File: config.mk
export PLATFORM = ihp-sg13g2
export DESIGN_NAME = sat_counter
export DESIGN_NICKNAME = d
export VERILOG_FILES = /design/src/rtl/sat_counter.sv
export SDC_FILE = /design/constraint.sdc
export NUM_CORES = 1
export LEC_CHECK = 0
export ABC_AREA = 1
export CAP_MARGIN = 30
export CORE_MARGIN = 18
export CORE_UTILIZATION = 49
export CTS_CLUSTER_SIZE = 4
export DETAILED_ROUTE_END_ITERATION = 8
export DONT_BUFFER_PORTS = 1
export PLACE_DENSITY = 0.71
export SYNTH_ARGS = -nofsm -noshare
export SYNTH_HDL_FRONTEND = slang
export SYNTH_SLANG_ARGS = --single-unit
File: constraint.sdc
create_clock -name i_clk -period 3.06 [get_ports i_clk]
set_clock_uncertainty 0.2 [all_clocks]
set_input_delay 0.306 -clock i_clk [delete_from_list [all_inputs] [get_ports i_clk]]
set_output_delay 0.306 -clock i_clk [all_outputs]
set_load 0.02 [all_outputs]
File: src/rtl/sat_counter.sv
// Saturating up-counter with synchronous clear; clear has priority over counting.
module sat_counter #(
    parameter int unsigned CW = 32
) (
    input  logic          i_clk,
    input  logic          i_rst,
    input  logic          i_clr,
    input  logic          i_en,
    input  logic          i_inc,
    output logic [CW-1:0] o_cnt
);

    logic [CW-1:0] r_cnt;

    always_ff @(posedge i_clk) begin
        if (i_rst) begin
            r_cnt <= '0;
        end else if (i_clr) begin
            r_cnt <= '0;
        end else if (i_en && i_inc && (r_cnt != '1)) begin
            r_cnt <= r_cnt + CW'(1);
        end
    end

    assign o_cnt = r_cnt;

endmodule

Word level (Yosys, flattened, before mapping) --
Cells that the tools add are included.
Storage, ports and cells: output and inout port bits 32, input bits 5, logic and storage cells 6, register bits after elaboration 32
Cells by class: add/subtract/negate cells 1, reduce and logical (&&, ||, !) cells 3, equal/unequal tests 1
Operator list (number):
- $add A32 B1 Y32 const B | 1
- $ne A32 B32 Y1 const B | 1
- $logic_and A1 B1 Y1 | 2
- $reduce_or A2 Y1 | 1

Longest topological paths before layout --
Gate-level depths: netlist of the first run.
word-level depth 2, depth in mapped cells 14, depth with buffers taken out 13

Worst setup path after synthesis of the first run --
OpenSTA, ideal clock, no wires.
kind reg2reg, from register r_cnt[0] (netlist: o_cnt[0]), to register r_cnt[23] (netlist: o_cnt[23]), data required time 2.733 ns, clock period less this slack 2.167 ns, setup slack 0.893 ns, cell stages (with the launch flop) 15, data arrival time 1.841 ns, setup time 0.127 ns, buffers on the path 2, cell sequence dfrbpq_1 -> nand2_2 -> nor3_2 -> nand4_1 -> nor3_2 -> nand4_1 -> nor3_1 -> nand4_1 -> nor3_2 -> nand3_1 -> buf_4 -> nand2_2 -> buf_8 -> nand2_1 -> a21oi_1
On the way: word-level cells in the longest chain between the ends 2, elaborated cells on any way between the ends 3, those cells by class add/sub: 1; eq/ne: 1; reduce/logical: 1
Ends and longest elaborated chain:
- from (decl) | line 13 | logic [CW-1:0] r_cnt;
- from (signal assigned) | line 21 | r_cnt <= r_cnt + CW'(1);
- parallel branches: the longest is 2 deep, another holds $add A32 B1 Y32
Several ways; the timed one is not identified. A chain may end at the register's enable or synchronous reset.

Worst setup path in the final report of the first run --
from register r_cnt[0] (netlist: o_cnt[0]), to register r_cnt[28] (netlist: o_cnt[28])
Same word-level chain as after synthesis.

==> out/qor.txt, run 1 <==
Final min period: 2.65 ns
post-synthesis sequential area ratio: 46.3%
total CTS buffers: 9
Netlist cell types: 22
IO Pins: 37
reg2reg start: o_cnt[0]
FF+latch count, synth: 32
part of the power in registers: 71.4%
ANT nets after route: 0
Die W: 119 um
leading area contributor after synthesis: dfrbpq_1
Slew HR: 88.1%
DRC viols: 0
Final Setup Violations: 0
period utilization: 86.4%
YS warnings: 1
worst vdd ir: 0.00124 V
Layout area overhead: 10.3%
Setup crit start kind: flip-flop
Initial DRT Pass Iterations: 4
Die H: 119 um
final WL: 5580 um
PnR Total Power: 804 uW
post-CTS setup buffer count: 0
Worst Hold Endpoint: o_cnt[6]
initial antenna violation count: 0
clk slew on worst S/H paths: 0.04 ns
Post-synth top cells: nand2_1 (56), dfrbpq_1 (32), inv_1 (29)
max-fanout violation count: 0
Starting Density: 51.7%
worst r2r path cells: 14
Avg Cell Area, Syn: 13.6 um2
Setup TNS: 0 ns
# resized after CTS: 0
WS Path Type: reg -> reg
worst-margin pin slew: 0.299 ns
Max-Cap Viols: 0
clock power share: 24.9%
critical path capture point type: flip-flop
HPWL after detailed placement: 4420 um
# nets final: 300
top-count cell post-synth: nand2_1
NetSw: 118 uW
R2R Setup Slk: 0.41 ns
max FFs per register: 32
CP arrival: 2.55 ns
row cnt: 21
Final GP Congestion: 0.478
1st-iter DRT viols: 70
Fmax: 378 MHz
Sw Ratio: 14.6%
Worst Path Required: 2.96 ns
vias per inst: 5.30
reg2reg end: o_cnt[28]
n_taps: 0
crit path launch: o_cnt[0]
Power Density: 215 nW/um2
Top FF cell, synth: dfrbpq_1
global route overflow: 0
IO Port Bufs: 0
Hold Crit Depth: 3
Syn Inst Count: 249
clk root buf: buf_4
Leak: 0.185 uW
vias post-DR: 1554
clk sinks: 32
RSZ-0062 raised after global routing: no
cell area after synthesis: 3390 um2
vias in the first global route: 1545
H-Tree Depth: 3
top-area cell type share of the netlist area: 46.3%
core area: 6550 um2
CP Max Fanout: 8
first-pass GRT wire length: 9140 um
Max Slew Vio Count: 0
die area: 14200 um2
clock latency on the worst-skew pair: 0.22 ns
Int Pwr: 686 uW
ant diodes: 0
WL per Instance: 19.0 um
hold_buf cts: 0
hold path start: i_clr
Area contributors post-synth: dfrbpq_1 (46%), nand2_1 (12%), nand3_1 (7.0%)
Clock Tree Buf Depth: 2
combinational group share of total power: 3.7%
pin count of the biggest net entering global routing: 9
share of post-route cells with drive strength above 1: 4.78%
gr usage total: 5.94%
min-delay worst type: in -> reg
status: finished clean
Final Hold Fails: 0
CTS tree: done
-- worst max path at each step --
stage | end | slack (ns) | depth (start not counted)
4_1_cts | o_cnt[7] | 0.40 | 14
3_5_place_dp | o_cnt[28] | 0.43 | 14
6_report | o_cnt[28] | 0.41 | 14
2_1_floorplan | o_cnt[23] | 0.89 | 14
5_1_grt | o_cnt[7] | 0.12 | 14
3_3_place_gp | o_cnt[7] | 0.51 | 14
-- power by group through the flow --
| stage | Combinational, uW | Clock (uW) | Sequential, uW |
|---|---|---|---|
| floorplan | 24.2 | 0 | 579 |
| global placement | 28.8 | 0 | 580 |
| detailed placement | 29.0 | 0 | 581 |
| CTS | 29.1 | 211 | 574 |
| global route | 33.9 | 230 | 574 |
| finish | 29.5 | 200 | 574 |
-- stage by stage --
stage / utilization, % / instance area [um2] / cells / hold WS [ns] / setup slack, ns
after floorplan: - / 3610 / 280 / 0.132 / 0.893
after global placement: 55.0 / 3610 / 284 / 0.163 / 0.507
after detailed placement: 55.0 / 3610 / 284 / 0.166 / 0.435
after CTS: 57.0 / 3740 / 293 / 0.0369 / 0.400
after global routing: 57.0 / 3740 / 293 / 0.0438 / 0.124
final: 57.0 / 3740 / 293 / 0.0463 / 0.415
-- routing by layer --
metal	wire length (um)	part of all wire (%)	up-vias	global-route usage [%]
Metal2	3140	56	674	14.9
Metal3	2430	44	5	9.53
Metal1	-	-	875	-
Metal5	0	0	-	0
Metal4	6	0.11	0	0
-- cells in the final DEF, fill, tap and decap left out --
cell type,synthesis,routed
nand2b_1,3,3
tiehi,1,32
nor2_1,25,25
xnor2_1,9,9
nor3_2,3,3
buf_1,4,13
inv_1,29,29
nand2_2,2,2
buf_4,2,9
nor2b_1,16,16
nand4_1,3,3
o21ai_1,4,4
nand3_1,26,26
xor2_1,1,1
and2_1,2,2
dfrbpq_1,32,32
a21oi_1,21,21
nand2_1,56,56
nor4_1,1,1
nor3_1,6,6
-- cell type report --
class                           count  area [um2]
Sequential cell                    32        1570
Timing Repair Buffer               13        94.3
Multi-Input combinational cell    178        1550
Tie cell                           32         232
Inverter                           29         158
Clock buffer                        9         131
Fill cell                         372        2820
-- worst max-delay path, cell delays in order (launching register included) --
cell	delay, ns
dfrbpq_1	0.28
nand2_2	0.11
nor3_2	0.16
nand4_1	0.21
nor3_2	0.13
nand4_1	0.17
nor3_1	0.14
nand4_1	0.29
nor3_2	0.18
nand3_1	0.15
buf_1	0.15
buf_1	0.16
nand3_1	0.09
nand2_1	0.06
nor2_1	0.06
-- logic make-up after synthesis --
logic type / count (synthesis) / share of synthesized area (%)
AND/OR/NAND/NOR: 143 / 34.9
buffers and inverters: 38 / 7.61
flip-flops: 32 / 46.3
AO/OA/AOI/OAI: 25 / 6.70
XOR/XNOR: 10 / 4.28
other: 1 / 0.214
Note: power is estimated with default switching activity, not from simulation.
==> inputs of run 2 (changes only) <==
--- a/config.mk
+++ b/config.mk
@@ -9,2 +9,3 @@
 export CAP_MARGIN = 30
+export CORE_ASPECT_RATIO = 1.5
 export CORE_MARGIN = 18
==> constraint.sdc (replaced) <==
create_clock -name i_clk -period 3.06 [get_ports i_clk]
set_clock_uncertainty 0.2 [all_clocks]
set_input_delay 0.153 -clock i_clk [delete_from_list [all_inputs] [get_ports i_clk]]
set_output_delay 0.153 -clock i_clk [all_outputs]
set_load 0.02 [all_outputs]
==> run 2 against run 1 <==
Compared with the run above:
- clock power is essentially flat
- flip-flop and latch count is the same
- non-clock buffer count up 7
- wire length grew 4.2%
- maximum frequency rose by 0.91%
- clock-buffer cell count stayed put
- register-to-register slack improved by 0.02 ns
==> out/qor.txt, run 2 (synthesis gave the netlist of run 1 again) <==
Setup crit start kind: flip-flop
Setup TNS: 0 ns
reg2reg start: o_cnt[0]
H-Tree Depth: 3
dpl cells: 286
clk root buf: buf_4
total CTS buffers: 9
Die H: 138 um
Power Density: 212 nW/um2
Worst Hold Endpoint: o_cnt[26]
Worst Path Required: 2.95 ns
R2R Setup Slk: 0.44 ns
clk sinks: 32
Final GP Congestion: 0.487
Final Hold Fails: 0
worst-margin pin slew: 0.239 ns
clock latency on the worst-skew pair: 0.22 ns
min-delay worst type: in -> reg
ant diodes: 0
most frequent cells in the layout: nand2_1 (56), dfrbpq_1 (32), tiehi (32)
Hold Crit Depth: 3
Die W: 104 um
IO Pins: 37
IO Port Bufs: 0
WL per Instance: 19.4 um
Clock Tree Buf Depth: 2
Final Setup Violations: 0
row cnt: 26
Layout area overhead: 12.6%
die area: 14300 um2
Fmax: 382 MHz
WHS: 0.0330 ns
hold path start: i_rst
vias in the first global route: 1541
Non-Filler Instances: 300
most common cell after layout, fill and taps aside: nand2_1
HPWL after detailed placement: 4570 um
Initial DRT Pass Iterations: 4
CTS tree: done
Max Slew Vio Count: 0
Max-Cap Viols: 0
# resized after CTS: 0
Slew HR: 90.5%
vias post-DR: 1590
clk slew on worst S/H paths: 0.04 ns
RSZ-0062 raised after global routing: no
global route overflow: 0
share of post-route cells with drive strength above 1: 6.00%
# nets final: 307
status: finished clean
max-fanout violation count: 0
Starting Density: 51.3%
PnR Total Power: 808 uW
final WL: 5820 um
first-pass GRT wire length: 9410 um
DRC viols: 0
CP Max Fanout: 8
vias per inst: 5.30
worst vdd ir: 0.00145 V
gr usage total: 6.13%
post-layout util: 57.7%
ANT nets after route: 0
reg2reg end: o_cnt[7]
max FFs per register: 32
critical path capture point type: flip-flop
period utilization: 85.7%
n_taps: 0
initial antenna violation count: 0
core area: 6600 um2
WS Path Type: reg -> reg
worst r2r path cells: 15
1st-iter DRT viols: 59
Final min period: 2.62 ns
Leak: 0.180 uW
CP arrival: 2.51 ns
pin count of the biggest net entering global routing: 9
## run 2: how the worst max path moves through the flow
stage / cells past startpoint / end / startpoint / slack (ns)
final: 15 / o_cnt[7] / o_cnt[0] / 0.44
after global routing: 15 / o_cnt[17] / o_cnt[0] / 0.19
after CTS: 14 / o_cnt[7] / o_cnt[0] / 0.27
after detailed placement: 14 / o_cnt[7] / o_cnt[0] / 0.30
after global placement: 14 / o_cnt[5] / o_cnt[0] / 0.44
after floorplan: 14 / o_cnt[23] / o_cnt[0] / 0.89
## run 2: layout make-up
| cell class | count | area [um2] |
|---|---|---|
| Timing Repair Buffer | 20 | 171 |
| Multi-Input combinational cell | 178 | 1550 |
| Sequential cell | 32 | 1570 |
| Tie cell | 32 | 232 |
| Clock buffer | 9 | 131 |
| Fill cell | 398 | 2790 |
| Inverter | 29 | 158 |
## run 2: power breakdown
group / internal, uW / total, uW / switching [uW]
clock: 107 / 202 / 94.6
combinational: 10.9 / 31.6 / 20.7
sequential: 569 / 574 / 4.57
## run 2: timing repair
action                                  in CTS  in global routing
endpoints found under the setup margin       0                  5
setup buffers                                0                  3
hold buffers                                 2                  0
hold endpoints to repair                     4                  0
## run 2: metrics by stage
step / instance area [um2] / worst slack [ns]
finish: 3810 / 0.439
floorplan: 3610 / 0.893
detailed placement: 3630 / 0.297
CTS: 3790 / 0.266
global placement: 3630 / 0.440
global route: 3810 / 0.186
## run 2: worst max-delay path, cell delays in order, from the launching register on
cell      delay, ns
dfrbpq_1       0.29
nand2_2        0.11
nor3_2         0.14
nand4_1        0.20
nor3_2         0.12
nand4_1        0.19
nor3_1         0.17
nand4_1        0.12
buf_2          0.12
nor3_2         0.12
nand3_1        0.22
buf_2          0.16
buf_1          0.14
nand2_1        0.08
nand2_1        0.06
a21oi_1        0.06
## run 2: metal layers
metal | vias up | part of all wire [%] | wire (um) | GRT usage [%]
Metal4 | 0 | 2.9 | 167 | 0
Metal3 | 26 | 41 | 2410 | 8.84
Metal1 | 883 | - | - | -
Metal2 | 681 | 56 | 3240 | 16.6
Metal5 | - | 0 | 0 | 0
==> inputs of run 3 (changes only) <==
- ABC_AREA: 1 -> unset
- SKIP_LAST_GASP: unset -> 1
==> run 3 against run 2 <==
Compared with the run above:
- global-route usage decreased by 0.13 points
- clock-buffer cell count is the same
- power down 2.9%
- critical path depth decreased by 9
- sequential share of layout area is 1.6 points higher
- worst hold slack better by 0.040 ns
- core utilization is 1.4 points lower
- design area fell by 3.8%
- non-clock buffer count shrank 7
==> out/qor.txt, run 3 <==
clock latency on the worst-skew pair: 0.22 ns
H-Tree Depth: 3
CP arrival: 1.80 ns
Final GP Congestion: 0.487
max FFs per register: 32
max-fanout violation count: 0
clk slew on worst S/H paths: 0.04 ns
RSZ-0062 raised after global routing: no
reg2reg start: o_cnt[1]
row cnt: 26
Syn Inst Count: 201
Starting Density: 50.2%
post-synthesis sequential area ratio: 47.9%
Max Slew Vio Count: 0
vias post-DR: 1548
vias in the first global route: 1453
YS warnings: 1
WL per Instance: 23.2 um
worst-margin pin slew: 0.305 ns
Finished Cell Area: 3670 um2
1st-iter DRT viols: 103
top-count cell post-synth: dfrbpq_1
fill count: 376
IO Port Bufs: 0
Final Setup Violations: 0
n_taps: 0
global route overflow: 0
Slew HR: 87.8%
dpl cells: 232
pin count of the biggest net entering global routing: 9
period utilization: 62.2%
Worst Path Required: 2.95 ns
IO Pins: 37
core area: 6510 um2
Netlist cell types: 30
Placed Area: 3460 um2
# nets final: 253
Non-Filler Instances: 246
Top FF cell, synth: dfrbpq_1
critical path capture point type: flip-flop
cell area after synthesis: 3270 um2
min-delay worst type: in -> reg
share of post-route cells with drive strength above 1: 6.91%
WS Path Type: reg -> reg
# resized after CTS: 0
final WL: 5720 um
initial antenna violation count: 0
FF+latch count, synth: 32
die area: 14000 um2
status: finished clean
ant diodes: 0
Setup crit start kind: flip-flop
Setup TNS: 0 ns
DRC viols: 0
HPWL after detailed placement: 4380 um
Max-Cap Viols: 0
hold_buf cts: 5
Fmax: 525 MHz
Layout area overhead: 12.3%
ANT nets after route: 0
leading area contributor after synthesis: dfrbpq_1
clk sinks: 32
clk root buf: buf_4
Die H: 136 um
Post-synth top cells: dfrbpq_1 (32), a21oi_1 (30), o21ai_1 (24)
Final Hold Fails: 0
top-area cell type share of the netlist area: 47.9%
Area contributors post-synth: dfrbpq_1 (48%), a21oi_1 (8.3%), o21ai_1 (6.7%)
Avg Cell Area, Syn: 16.3 um2
CTS tree: done
first-pass GRT wire length: 9010 um
Power Density: 214 nW/um2
most frequent cells in the layout: dfrbpq_1 (32), tiehi (32), a21oi_1 (30)
Die W: 103 um
total CTS buffers: 9
gr usage total: 6.01%
worst vdd ir: 0.00182 V
post-CTS setup buffer count: 0
hold path start: i_en
post-layout util: 56.4%
vias per inst: 6.29
Leak: 0.186 uW
Final min period: 1.90 ns
crit path launch: o_cnt[1]
Clock Tree Buf Depth: 2
Initial DRT Pass Iterations: 4
CP Max Fanout: 7
## run 3: layer usage
metal | part of all wire [%] | wire [um] | GRT usage [%]
Metal3 | 39 | 2220 | 7.67
Metal5 | 0.052 | 3 | 0
Metal2 | 58 | 3340 | 17.9
Metal4 | 2.9 | 165 | 0.147
## run 3: where the power goes
part           total [uW]  switching [uW]  internal, uW
Clock                 201            93.7           107
Sequential            567           0.792           566
Combinational        16.9            10.8          6.04
Total                 784             105           679
## run 3: final timing paths
| path | to | slack, ns | depth (start not counted) |
|---|---|---|---|
| max | o_cnt[29] | 1.16 | 6 |
| min | o_cnt[1] | 0.07 | 4 |
| max reg2reg | o_cnt[29] | 1.16 | 6 |
| min reg2reg | o_cnt[27] | 0.17 | 2 |
## run 3: through the flow
stage                     hold slack (ns)  total power [uW]  setup slack [ns]
final                              0.0726               784              1.16
after global routing               0.0843               810             0.997
after CTS                          0.0580               791              1.15
after detailed placement            0.156               585              1.17
after global placement              0.152               585              1.18
after floorplan                     0.104               583              1.48
## run 3: logic make-up after synthesis
group / count (synthesis) / share of synthesized area (%)
compound gates: 57 / 16.2
xor+xnor: 2 / 0.888
buf+inv: 16 / 4.22
flops: 32 / 47.9
mux: 2 / 1.11
other cells: 1 / 0.222
simple gates: 91 / 29.4
## run 3: layout make-up
| class | count | area (um2) | share of cell area, % |
|---|---|---|---|
| flip-flops and latches | 32 | 1570 | 42.7 |
| multi-input cells | 152 | 1560 | 42.4 |
| tie cells | 32 | 232 | 6.33 |
| repair buffers | 13 | 140 | 3.81 |
| clock buffers | 9 | 131 | 3.56 |
| inverters | 8 | 43.5 | 1.19 |
## run 3: worst max-delay path, stage by stage (launching register included)
cell	delay, ns
dfrbpq_1	0.29
and4_2	0.27
nand4_1	0.30
nor4_2	0.31
buf_1	0.20
and4_1	0.18
nor3_1	0.04
